===== config.mk =====
export PLATFORM = asap7
export DESIGN_NAME = muldiv_unit
export DESIGN_NICKNAME = d
export VERILOG_FILES = /design/src/rtl/muldiv_pkg.sv /design/src/rtl/muldiv_operand_prep.sv /design/src/rtl/muldiv_unit.sv
export SDC_FILE = /design/constraint.sdc
export NUM_CORES = 1
export LEC_CHECK = 0
export BUFFER_PORTS_ARGS = -buffer_cell BUFx2_ASAP7_75t_R
export CAP_MARGIN = 20
export CORE_MARGIN = 1
export CORE_UTILIZATION = 45
export CORNER = BC
export DETAILED_ROUTE_END_ITERATION = 10
export GPL_TIMING_DRIVEN = 0
export PLACE_DENSITY = 0.67
export SYNTH_ARGS = -nofsm -noshare
export SYNTH_HDL_FRONTEND = slang
export SYNTH_SLANG_ARGS = --single-unit

===== constraint.sdc =====
# times in ps, capacitances in fF
create_clock -name clk_i -period 810 [get_ports clk_i]
set_clock_uncertainty 10 [all_clocks]
set_input_delay 243 -clock clk_i [delete_from_list [all_inputs] [get_ports clk_i]]
set_output_delay 243 -clock clk_i [all_outputs]
set_load 1 [all_outputs]

===== src/rtl/muldiv_pkg.sv =====
// Shared types and constants for the iterative RV32M multiply/divide unit.
// Operation codes follow the RV32M funct3 encoding.
package muldiv_pkg;

   localparam int unsigned XLEN  = 32;
   localparam int unsigned CNT_W = $clog2(XLEN);

   typedef enum logic [2:0] {
      MUL    = 3'b000,
      MULH   = 3'b001,
      MULHSU = 3'b010,
      MULHU  = 3'b011,
      DIV    = 3'b100,
      DIVU   = 3'b101,
      REM    = 3'b110,
      REMU   = 3'b111
   } op_e;

   typedef enum logic [1:0] {
      IDLE,
      CALC,
      FIX,
      DONE
   } state_e;

   localparam logic [XLEN-1:0] DIV0_QUOT = '1;
   localparam logic [XLEN-1:0] OVF_QUOT  = {1'b1, {(XLEN-1){1'b0}}};
   localparam logic [XLEN-1:0] OVF_REM   = '0;
   localparam logic [XLEN-1:0] NEG_ONE   = '1;

endpackage


===== src/rtl/muldiv_operand_prep.sv =====
// Combinational operand conditioning: signedness decode, magnitudes,
// result sign, and detection of the divide-by-zero / overflow shortcuts.
module muldiv_operand_prep
   import muldiv_pkg::*;
#(
   parameter int unsigned n = XLEN
) (
   input  logic [2:0]   i_funct3,
   input  logic [n-1:0] i_rs1,
   input  logic [n-1:0] i_rs2,
   output logic [n-1:0] o_a_mag,
   output logic [n-1:0] o_b_mag,
   output logic         o_neg,
   output logic         o_is_div,
   output logic         o_fast,
   output logic [n-1:0] o_fast_data
);

   op_e  w_op;
   logic w_signed_a;
   logic w_signed_b;
   logic w_a_neg;
   logic w_b_neg;
   logic w_div0;
   logic w_ovf;

   assign w_op = op_e'(i_funct3);

   always_comb begin
      w_signed_a = 1'b0;
      w_signed_b = 1'b0;
      case (w_op)
         MULH:     begin w_signed_a = 1'b1; w_signed_b = 1'b1; end
         MULHSU:   w_signed_a = 1'b1;
         DIV, REM: begin w_signed_a = 1'b1; w_signed_b = 1'b1; end
         default:  ;
      endcase
   end

   assign w_a_neg  = w_signed_a & i_rs1[n-1];
   assign w_b_neg  = w_signed_b & i_rs2[n-1];
   assign o_a_mag  = w_a_neg ? ('0 - i_rs1) : i_rs1;
   assign o_b_mag  = w_b_neg ? ('0 - i_rs2) : i_rs2;
   assign o_is_div = i_funct3[2];

   // Remainder takes the dividend's sign; everything else takes the xor.
   assign o_neg = (w_op == REM) ? w_a_neg : (w_a_neg ^ w_b_neg);

   assign w_div0 = o_is_div & (i_rs2 == '0);
   assign w_ovf  = ((w_op == DIV) || (w_op == REM)) &
                   (i_rs1 == OVF_QUOT) & (i_rs2 == NEG_ONE);
   assign o_fast = w_div0 | w_ovf;

   always_comb begin
      o_fast_data = '0;
      if (w_div0)
         o_fast_data = i_funct3[1] ? i_rs1 : DIV0_QUOT;
      else if (w_ovf)
         o_fast_data = i_funct3[1] ? OVF_REM : OVF_QUOT;
   end

endmodule


===== src/rtl/muldiv_unit.sv =====
// Iterative RV32M execute unit: one shift-add / shift-subtract step per cycle,
// start/busy/done handshake, result delivered on the register-file write port.
module muldiv_unit
   import muldiv_pkg::*;
#(
   parameter int unsigned n       = XLEN,
   parameter int unsigned address = 5
) (
   input  logic               clk_i,
   input  logic               rst_i,
   input  logic               start_i,
   input  logic               flush_i,
   input  logic [2:0]         funct3_i,
   input  logic [n-1:0]       rs1_data_i,
   input  logic [n-1:0]       rs2_data_i,
   input  logic [address-1:0] rd_addr_i,
   output logic               busy_o,
   output logic               done_o,
   output logic [n-1:0]       rd_data_o,
   output logic [address-1:0] rd_addr_o,
   output logic               rd_wr_o
);

   localparam logic [CNT_W-1:0] CNT_LAST = CNT_W'(n - 1);

   state_e             r_state;
   state_e             w_next;
   logic [CNT_W-1:0]   r_cnt;
   logic [n-1:0]       r_hi;
   logic [n-1:0]       r_lo;
   logic [n-1:0]       r_b;
   op_e                r_op;
   logic               r_is_div;
   logic               r_neg;
   logic [address-1:0] r_rd_pend;
   logic [n-1:0]       r_rd_data;
   logic [address-1:0] r_rd_addr;

   logic [n-1:0]       w_a_mag;
   logic [n-1:0]       w_b_mag;
   logic               w_neg;
   logic               w_is_div;
   logic               w_fast;
   logic [n-1:0]       w_fast_data;
   logic               w_accept;

   logic [n:0]         w_mul_sum;
   logic [n:0]         w_shift;
   logic [n:0]         w_trial;
   logic [2*n-1:0]     w_prod_fix;
   logic [n-1:0]       w_fix_result;

   muldiv_operand_prep #(.n(n)) u_prep (
      .i_funct3    (funct3_i),
      .i_rs1       (rs1_data_i),
      .i_rs2       (rs2_data_i),
      .o_a_mag     (w_a_mag),
      .o_b_mag     (w_b_mag),
      .o_neg       (w_neg),
      .o_is_div    (w_is_div),
      .o_fast      (w_fast),
      .o_fast_data (w_fast_data)
   );

   assign w_accept = (r_state == IDLE) & start_i & ~flush_i;

   always_comb begin
      w_next = r_state;
      if (flush_i) begin
         w_next = IDLE;
      end else begin
         case (r_state)
            IDLE:    if (start_i) w_next = w_fast ? DONE : CALC;
            CALC:    if (r_cnt == CNT_LAST) w_next = FIX;
            FIX:     w_next = DONE;
            DONE:    w_next = IDLE;
            default: w_next = IDLE;
         endcase
      end
   end

   // r_hi/r_lo hold {product high, multiplier} for multiply and
   // {partial remainder, dividend/quotient} for divide.
   assign w_mul_sum = {1'b0, r_hi} + (r_lo[0] ? {1'b0, r_b} : '0);
   assign w_shift   = {r_hi, r_lo[n-1]};
   assign w_trial   = w_shift - {1'b0, r_b};

   assign w_prod_fix = r_neg ? ('0 - {r_hi, r_lo}) : {r_hi, r_lo};

   always_comb begin
      w_fix_result = '0;
      case (r_op)
         MUL:                  w_fix_result = w_prod_fix[n-1:0];
         MULH, MULHSU, MULHU:  w_fix_result = w_prod_fix[2*n-1:n];
         DIV, DIVU:            w_fix_result = r_neg ? ('0 - r_lo) : r_lo;
         REM, REMU:            w_fix_result = r_neg ? ('0 - r_hi) : r_hi;
         default:              w_fix_result = '0;
      endcase
   end

   always_ff @(posedge clk_i or posedge rst_i) begin
      if (rst_i) begin
         r_state   <= IDLE;
         r_cnt     <= '0;
         r_hi      <= '0;
         r_lo      <= '0;
         r_b       <= '0;
         r_op      <= MUL;
         r_is_div  <= 1'b0;
         r_neg     <= 1'b0;
         r_rd_pend <= '0;
         r_rd_data <= '0;
         r_rd_addr <= '0;
      end else begin
         r_state <= w_next;
         if (w_accept) begin
            r_op      <= op_e'(funct3_i);
            r_is_div  <= w_is_div;
            r_neg     <= w_neg;
            r_b       <= w_b_mag;
            r_hi      <= '0;
            r_lo      <= w_a_mag;
            r_cnt     <= '0;
            r_rd_pend <= rd_addr_i;
            if (w_fast) begin
               r_rd_data <= w_fast_data;
               r_rd_addr <= rd_addr_i;
            end
         end else if ((r_state == CALC) && !flush_i) begin
            r_cnt <= r_cnt + 1'b1;
            if (r_is_div) begin
               r_hi <= w_trial[n] ? w_shift[n-1:0] : w_trial[n-1:0];
               r_lo <= {r_lo[n-2:0], ~w_trial[n]};
            end else begin
               {r_hi, r_lo} <= {w_mul_sum, r_lo[n-1:1]};
            end
         end else if ((r_state == FIX) && !flush_i) begin
            r_rd_data <= w_fix_result;
            r_rd_addr <= r_rd_pend;
         end
      end
   end

   assign busy_o    = (r_state != IDLE);
   assign done_o    = (r_state == DONE);
   assign rd_wr_o   = done_o & (r_rd_addr != '0);
   assign rd_data_o = r_rd_data;
   assign rd_addr_o = r_rd_addr;

endmodule

==> results.yml, run 1 <==
flow_run:
  drv_cap: 0
global_route:
  grt_pass1_wl_um: 12200
  track_usage: 0.149
  grt_max_degree: 54
  first_global_vias: 19700
  overflow: 0
yosys:
  syn_avg_cell_area_um2: 0.122
  ys_ff_latch: 149
  synthFlopType: "DFFASRHQNx1"
  yosysWarnings: 1
  synthDistinctLibCells: 47
  synth_fa_ha_area_frac: 0.0161
  synth_compound_area_frac: 0.299
  synth_area_um2: 262
  synth-seq-area-share: 0.216
  synth_comb_area_leader: "compound AO/OA/AOI/OAI gates"
  async_reset_ff_frac: 1.00
  syn-instance-count: 2152
  synth_xor_area_frac: 0.160
  synthSimpleGateAreaFrac: 0.233
power_and_ir_drop:
  powerDensity_nw_per_um2: 12900
  finalPower_mw: 3.76
  power_leakage_nw: 188
  max-vdd-ir-drop_mv: 3.98
run_status:
  outcome: "finished, final reports clean"
timing:
  drv_slew: 0
  fin_crit_sh: 0.735
  setup_violations: 0
  relSlewSlack: 0.546
  rsz0062_at_grt: "false"
  hold_viol_final: 0
  holdWs_ps: 29.5
  fmax_mhz: 1680
  period_minus_slack_ps: 595
  worstMarginPinSlew_ps: 145
  fin_tns_setup_ps: 0
setup_path:
  max_stage_delay_ps: 38
  worstPathRequired_ps: 844
  cp_num_buf_inv: 7
  cp-end-kind: "flop"
  crit_family: "buffers and inverters"
  cp.arrival_ps: 629
  ff2ff_setup_slack_ps: 215
  reg2regPathDepth: 18
  path_cells: "BUFx2 > BUFx2 > BUFx2 > BUFx2 > BUFx2 > BUFx2 > OR3x1 > FAx1 > INVx1 > AO21x1 > OA33x2 > OA211x2 > OA221x2 > OR4x1 > AND2x2 > OA21x2 > OAI22x1 > AO32x1"
  critPathKind: "reg2reg"
  reg2reg_from: "r_lo[0]"
  path_common_cell: "BUFx2"
  r2r_end: "r_hi[31]"
  cp_max_fo: 10
  crit_slowest_cell: "BUFx2"
  critPathLaunchType: "flop"
cells_and_area:
  fill_cells: 3080
  fin_area_um2: 291
  n_antenna_cell: 0
  drive_above_1_share: 0.451
  syn2layout_area_growth_pct: 11.0
  final_core_util: 0.502
  nets: 2513
worst_hold_path:
  min_to: "rd_data_o[0]"
  min_path_cells: 1
  worstHoldStart: "rd_data_o[0]"
  min_path_type: "reg2reg"
clocking:
  cts_buffers: 17
  cts_buffer_depth: 2
  ctsHoldBuffers: 0
  post_cts_resized: 0
  cts-root-buf: "BUFx8"
  clk_pin_slew_worst_paths_ps: 11
  htree_levels: 4
  clk_latency_ps: 75
  cts_tree: "done"
  clkSinkCount: 149
  postCtsSetupRepairBufs: 0
place:
  gp_congestion: 0.649
  dpl-instance-area_um2: 283
  portBuffers: 113
  hpwl_um: 6830
routing:
  drtIter0Drc: 516
  routed_wl_um: 8570
  antenna_left: 0
  drt-wirelength-per-cell_um: 3.26
  first_pass_iters: 4
  drc: 0
  vias: 23100
  viasPerCell: 8.78
die:
  start_util: 0.452
  fp.dieH_um: 26.1
  core_um2: 579
  fp.dieArea_um2: 682
  fp.dieW_um: 26.1
  ioPinCount: 116
  row_count: 89
## Yosys cell counts, drive strengths merged (2+ instances only)
cell type  instances  area [µm²]
OA222              5       0.875
FA                 2       0.408
AOI22              5       0.729
OR3               75        6.58
OA31               6        1.31
OAI22              9        1.31
AND2             177        15.5
NAND2            133        11.6
OA211             62        7.23
AND5              13        1.52
AO211              5        1.17
OAI21             48        5.60
DFFASRHQN        149        56.5
AND4              40        4.08
NOR3               5       0.802
OR5                8       0.933
AO222             17        2.97
XOR2              56        8.98
AO221             32        4.67
OR2               41        3.59
NOR2              71        6.21
AO31               5        1.17
INV              166        7.28
AOI211             6        1.05
OR4               17        1.76
XNOR2            204        32.8
AO21             224        19.6
AOI21             35        4.08
OA21             169        17.2
MAJ               29        3.81
BUF              171        12.7
AND3              93        8.14
AOI221             3       0.612
AO22              18        2.36
NAND3              2       0.321
OA22               5       0.729
AO32              43        5.02
## metrics by stage
| step | setup slack [ps] | std cells |
|---|---|---|
| after global routing | 212 | 2626 |
| after floorplan | 268 | 2300 |
| after CTS | 230 | 2626 |
| final | 215 | 2626 |
| after detailed placement | 221 | 2594 |
| after global placement | 139 | 2591 |
## worst max path at each step
| stage | from | end | cells after the start |
|---|---|---|---|
| after floorplan | rs1_data_i[4] | rd_data_o[26] | 10 |
| after global placement | rst_i | r_b[28] | 2 |
| after detailed placement | rs1_data_i[0] | rd_data_o[26] | 11 |
| after CTS | r_lo[0] | r_hi[29] | 18 |
| after global routing | r_lo[0] | r_hi[29] | 18 |
| final | r_lo[0] | r_hi[31] | 18 |
## worst register-to-register path, delay by kind of cell (launching register included)
family,cells,stage delay [ps]
adder cells (fa/ha/maj),1,27
buffers and inverters,7,243
flip-flops,1,38
AO/OA/AOI/OAI,7,162
AND/OR/NAND/NOR,3,93
## flip-flops by register name, summed over array words and instances (netlist names)
| register | flops |
|---|---|
| r_state | 2 |
| r_hi | 32 |
| r_rd_pend | 5 |
| r_op | 3 |
| rd_addr_o | 5 |
| rd_data_o | 32 |
| r_b | 32 |
| r_lo | 32 |
| r_cnt | 5 |
| r_neg | 1 |
## cell usage in the layout (no fill, tap or decap), types with 6 or more instances in the layout
cell type / instances
AOI21x1: 35
OA21x2: 169
BUFx16f: 19
AND3x1: 93
XNOR2x1: 6
XOR2x2: 56
AO22x1: 18
OR4x1: 15
OA211x2: 62
AOI211x1: 6
NOR2x1: 71
AND5x1: 13
BUFx2: 278
OAI22x1: 9
AO222x2: 17
AO32x1: 43
XNOR2x2: 198
AO21x1: 222
DFFASRHQNx1: 149
AND2x2: 177
OAI21x1: 48
OR3x1: 74
AND4x1: 40
OR5x1: 8
INVx1: 164
MAJx2: 29
TIEHIx1: 149
OR2x2: 41
AO221x1: 32
OA31x2: 6
NAND2x1: 133
## power by group
| part | switching (mW) | leakage [nW] | internal (mW) |
|---|---|---|---|
| combinational | 1.40 | 164 | 1.43 |
| clock | 0.149 | 6.87 | 0.221 |
| sequential | 0.0997 | 17.3 | 0.452 |
## cell families after synthesis
family	Yosys count
AOI/OAI and AO/OA	699
and+or+nand+nor	675
buffers and inverters	337
xor gates and xnor gates	260
DFF	149
adders and majority gates	31
other	1
## layout make-up
class	instances	area (µm²)	area share
Sequential cell	149	56.5	0.194
Tap cell	178	5.19	0.0179
Tie cell	149	6.52	0.0224
Multi-Input combinational cell	1665	185	0.637
Timing Repair Buffer	116	9.20	0.0317
Clock inverter	13	2.16	0.00743
Inverter	166	7.30	0.0251
Buffer	171	12.7	0.0438
Clock buffer	19	5.77	0.0199
## layer usage
layer / vias to the layer above / track usage / wire length [µm]
M7: - / 0 / 0
M6: 0 / 0 / 1
M5: 6 / 0.0382 / 309
M4: 244 / 0.0520 / 1260
M3: 2204 / 0.300 / 4090
M2: 12600 / 0.338 / 2900
M1: 7965 / - / -
No activity file was read; power rests on OpenSTA's default activity.
==> inputs of run 2 (changes only) <==
clock period = 590 ps   (was 810 ps; I/O delays follow)
==> run 2 against run 1 <==
  * Design area is essentially flat
  * Utilization barely moved
  * Worst hold slack about the same
  * Sequential cell count unchanged
  * Global-route usage unchanged
  * Critical endpoint unchanged
==> results.yml, run 2 (synthesis gave the netlist of run 1 again) <==
setup_path:
  worstPathRequired_ps: 625
  max_stage_delay_ps: 39
  cp_max_fo: 10
  ff2ff_setup_slack_ps: 4
  path_common_cell: "BUFx2"
  r2r_end: "r_hi[31]"
  critPathLaunchType: "flop"
  crit_family: "buffers and inverters"
  cp_num_buf_inv: 7
  path_cells: "BUFx2 > BUFx2 > BUFx2 > BUFx2 > BUFx3 > BUFx2 > OR3x1 > FAx1 > INVx1 > AO21x1 > OA33x2 > OA211x2 > OA221x2 > OR4x1 > AND2x2 > OA21x2 > OAI22x1 > AO32x1"
  reg2reg_from: "r_lo[0]"
  cp.arrival_ps: 620
  cp-end-kind: "flop"
  crit_slowest_cell: "BUFx2"
  crit_start: "r_lo[0]"
  reg2regPathDepth: 18
  critPathKind: "reg2reg"
cells_and_area:
  final_common_cell: "BUFx2"
  final_cell_mix: "BUFx2, AO21x1, XNOR2x2"
  nets: 2513
  syn2layout_area_growth_pct: 11.0
  final_core_util: 0.502
  drive_above_1_share: 0.451
  n_antenna_cell: 0
flow_run:
  drv_cap: 0
clocking:
  htree_levels: 4
  cts_buffers: 17
  cts_tree: "done"
  cts-root-buf: "BUFx8"
  cts_buffer_depth: 2
  clkSinkCount: 149
  clk_pin_slew_worst_paths_ps: 11
  postCtsSetupRepairBufs: 0
  clk_latency_ps: 75
timing:
  fin_crit_sh: 0.993
  layout_setup_ws_ps: 4.25
  worstMarginPinSlew_ps: 145
  fmax_mhz: 1710
  setup_violations: 0
  holdWs_ps: 29.5
  fin_tns_setup_ps: 0
  rsz0062_at_grt: "false"
  drv_slew: 0
  relSlewSlack: 0.546
  period_minus_slack_ps: 586
  hold_viol_final: 0
power_and_ir_drop:
  p_int_mw: 2.89
  swShare: 0.440
  powerDensity_nw_per_um2: 17800
  power_leakage_nw: 188
  switchingPower_mw: 2.27
  max-vdd-ir-drop_mv: 5.45
  pwr-share-comb: 0.755
  p_seq_frac: 0.147
  clock_power_share: 0.098
  finalPower_mw: 5.16
global_route:
  grt_pass1_wl_um: 12200
  track_usage: 0.149
  grt_max_degree: 54
  overflow: 0
  first_global_vias: 19700
routing:
  drtIter0Drc: 513
  first_pass_iters: 4
  viasPerCell: 8.82
  drc: 0
  antenna_left: 0
  routed_wl_um: 8580
  vias: 23100
  drt-wirelength-per-cell_um: 3.27
die:
  fp.dieW_um: 26.1
  core_um2: 579
  fp.dieArea_um2: 682
  fp.dieH_um: 26.1
  start_util: 0.452
  row_count: 89
  ioPinCount: 116
place:
  gp_congestion: 0.649
  place_worst_setup_slack_ps: 13.9
  hpwl_um: 6830
  portBuffers: 113
run_status:
  outcome: "finished, final reports clean"
worst_hold_path:
  min_to: "rd_data_o[0]"
  worstHoldStart: "rd_data_o[0]"
  min_path_cells: 1
  min_path_type: "reg2reg"
==> run 2: changes by cell type in the layout (fill, tap and decap cells not counted) <==
cell,change
BUFx2,-1
BUFx3,+1
==> run 2: worst max path at each step <==
stage	slack (ps)	end	depth (start not counted)
4_1_cts	10	r_hi[29]	18
2_1_floorplan	96	r_hi[29]	18
5_1_grt	1	r_hi[29]	18
3_3_place_gp	-15	r_b[28]	2
6_report	4	r_hi[31]	18
3_5_place_dp	14	r_hi[29]	18
==> run 2: power by group through the flow <==
stage	registers, mW	clock network [mW]	logic [mW]
6_report	0.757	0.508	3.89
5_1_grt	0.765	0.523	3.98
4_1_cts	0.754	0.508	3.83
3_5_place_dp	0.762	0	3.82
3_3_place_gp	0.768	0	3.80
2_1_floorplan	0.742	0	3.27
==> run 2: stage by stage <==
stage | cells | area (µm²)
after CTS | 2626 | 291
final | 2626 | 291
after detailed placement | 2594 | 283
after floorplan | 2300 | 268
after global routing | 2626 | 291
after global placement | 2591 | 282
==> run 2: cell type report <==
cell class	instances	area, µm²
fillers	3079	288
multi-input cells	1665	185
flip-flops and latches	149	56.5
tie cells	149	6.52
inverters	166	7.30
clock inverters	13	2.16
repair buffers	116	9.20
plain buffers	171	12.7
clock buffers	19	5.77
well taps	178	5.19
==> run 2: routing by layer <==
metal | track usage | routed length (µm) | vias to the layer above
M3 | 0.300 | 4100 | 2238
M1 | - | - | 7965
M5 | 0.0382 | 301 | 6
M6 | 0 | 2 | 0
M4 | 0.0520 | 1260 | 248
M7 | 0 | 0 | -
M2 | 0.338 | 2910 | 12700
==> run 2: worst reg2reg max path: cells and delay by family (launching register included) <==
family / cells / stage delay, ps
AOI/OAI and AO/OA: 7 / 162
adders and majority gates: 1 / 27
and+or+nand+nor: 3 / 93
DFF: 1 / 38
buffers and inverters: 7 / 234
==> run 2: repair_timing <==
| item | CTS | global route |
|---|---|---|
| hold buffers | 0 | 0 |
| resized for setup | 0 | 1 |
| setup endpoints to repair | 0 | 6 |
==> inputs of run 3 (changes only) <==
RECOVER_POWER = 25   (was default)
==> run 3 against run 2 <==
  * Maximum frequency hardly changed
  * First-iteration DRC count is 3.3% higher
  * Sequential power hardly changed
  * Clock power hardly changed
  * Die area stayed put
  * Utilization is 0.091 points lower
  * Global-route usage stayed put
  * Worst setup slack better by 0.43 ps
  * Critical path type unchanged
  * Highest routed layer unchanged
==> results.yml, run 3 (synthesis gave the netlist of run 1 again) <==
run_status:
  outcome: "finished, final reports clean"
die:
  fp.dieW_um: 26.1
  row_count: 89
  fp.dieH_um: 26.1
  ioPinCount: 116
  fp.dieArea_um2: 682
  core_um2: 579
  start_util: 0.452
clocking:
  htree_levels: 4
  cts-root-buf: "BUFx8"
  cts_buffer_depth: 2
  clk_latency_ps: 74
  clk_pin_slew_worst_paths_ps: 11
  clkSinkCount: 149
  postCtsSetupRepairBufs: 0
  cts_tree: "done"
  cts_buffers: 17
power_and_ir_drop:
  max-vdd-ir-drop_mv: 5.45
  power_leakage_nw: 187
  powerDensity_nw_per_um2: 17800
routing:
  drtIter0Drc: 530
  routed_wl_um: 8570
  antenna_left: 0
  drt-wirelength-per-cell_um: 3.26
  viasPerCell: 8.82
  first_pass_iters: 5
  drc: 0
  vias: 23200
cells_and_area:
  syn2layout_area_growth_pct: 10.8
  n_antenna_cell: 0
  drive_above_1_share: 0.450
  fill_cells: 3083
  final_cell_mix: "BUFx2, AO21x1, XNOR2x2"
  final_core_util: 0.501
  nets: 2513
  regArea_um2: 56.5
  final_common_cell: "BUFx2"
  multi_input_area_um2: 185
timing:
  rsz0062_at_grt: "false"
  drv_slew: 0
  hold_viol_final: 0
  layout_setup_ws_ps: 4.68
  worstMarginPinSlew_ps: 170
  fmax_mhz: 1710
  setup_violations: 0
  period_minus_slack_ps: 585
  relSlewSlack: 0.470
  fin_crit_sh: 0.992
place:
  gp_congestion: 0.649
  portBuffers: 113
  hpwl_um: 6830
  place_worst_setup_slack_ps: 13.9
setup_path:
  cp_num_buf_inv: 7
  reg2regPathDepth: 18
  cp.arrival_ps: 620
  reg2reg_from: "r_lo[0]"
  r2r_end: "r_hi[31]"
  critPathKind: "reg2reg"
  max_stage_delay_ps: 38
  cp_max_fo: 10
  crit_family: "buffers and inverters"
  worstPathRequired_ps: 624
  cp-end-kind: "flop"
  path_common_cell: "BUFx2"
  path_cells: "BUFx2 > BUFx2 > BUFx2 > BUFx2 > BUFx3 > BUFx2 > OR3x1 > FAx1 > INVx1 > AO21x1 > OA33x2 > OA211x2 > OA221x2 > OR4x1 > AND2x2 > OA21x2 > OAI22x1 > AO32x1"
  critPathLaunchType: "flop"
  crit_slowest_cell: "BUFx2"
  ff2ff_setup_slack_ps: 5
global_route:
  use_m2: 0.338
  grt_pass1_wl_um: 12200
  busiest_layer: "M2"
  overflow: 0
  use_m3: 0.300
  first_global_vias: 19700
  grt_max_degree: 54
  track_usage: 0.149
  grt_use_m4: 0.0520
worst_hold_path:
  min_path_type: "reg2reg"
  worstHoldStart: "rd_data_o[0]"
  min_to: "rd_data_o[0]"
  min_path_cells: 1
flow_run:
  drv_cap: 0
==> run 3: worst register-to-register path, stage delays in order (launching register included) <==
cell and delay [ps]:
DFFASRHQNx1 38, BUFx2 27, BUFx2 42, BUFx2 37, BUFx2 40, BUFx3 34
BUFx2 38, OR3x1 38, FAx1 27, INVx1 16, AO21x1 18, OA33x2 27
OA211x2 33, OA221x2 31, OR4x1 32, AND2x2 21, OA21x2 20, OAI22x1 11
AO32x1 21
==> run 3: worst max path at each step <==
| stage | start | to | cells past startpoint |
|---|---|---|---|
| floorplan | r_lo[0] | r_hi[29] | 18 |
| global placement | rst_i | r_b[28] | 2 |
| detailed placement | r_lo[0] | r_hi[29] | 18 |
| CTS | r_lo[0] | r_hi[29] | 18 |
| global route | r_lo[0] | r_hi[29] | 18 |
| finish | r_lo[0] | r_hi[31] | 18 |
==> run 3: power by group <==
group          switching, mW  internal [mW]
Combinational           1.93           1.96
Clock                  0.204          0.303
Sequential             0.137          0.621
Total                   2.27           2.89
==> run 3: per-layer routing <==
metal | vias to the layer above | wire, µm
M2 | 12700 | 2900
M6 | 0 | 6
M5 | 4 | 305
M3 | 2243 | 4090
M7 | - | 0
M1 | 7964 | -
M4 | 248 | 1270
==> run 3: final cells by class <==
type	count	share of cell area
inverters	166	0.0251
well taps	178	0.0179
clock buffers	19	0.0199
clock inverters	13	0.00744
multi-input cells	1665	0.639
plain buffers	171	0.0439
repair buffers	116	0.0300
flip-flops and latches	149	0.195
tie cells	149	0.0225
==> run 3: stage by stage <==
stage               TNS (ps)  hold slack, ps  cells  total power, mW  cell area, µm²
floorplan                  0            28.0   2300             4.01             268
global placement        -531            29.3   2591             4.57             282
detailed placement         0            29.8   2594             4.58             283
CTS                        0            30.0   2626             5.09             291
global route               0            30.9   2626             5.27             290
finish                     0            29.5   2626             5.16             290
==> run 3: timing repair <==
action,CTS,global route
gates resized for setup,0,1
hold buffers,0,0
setup endpoints to repair,0,6
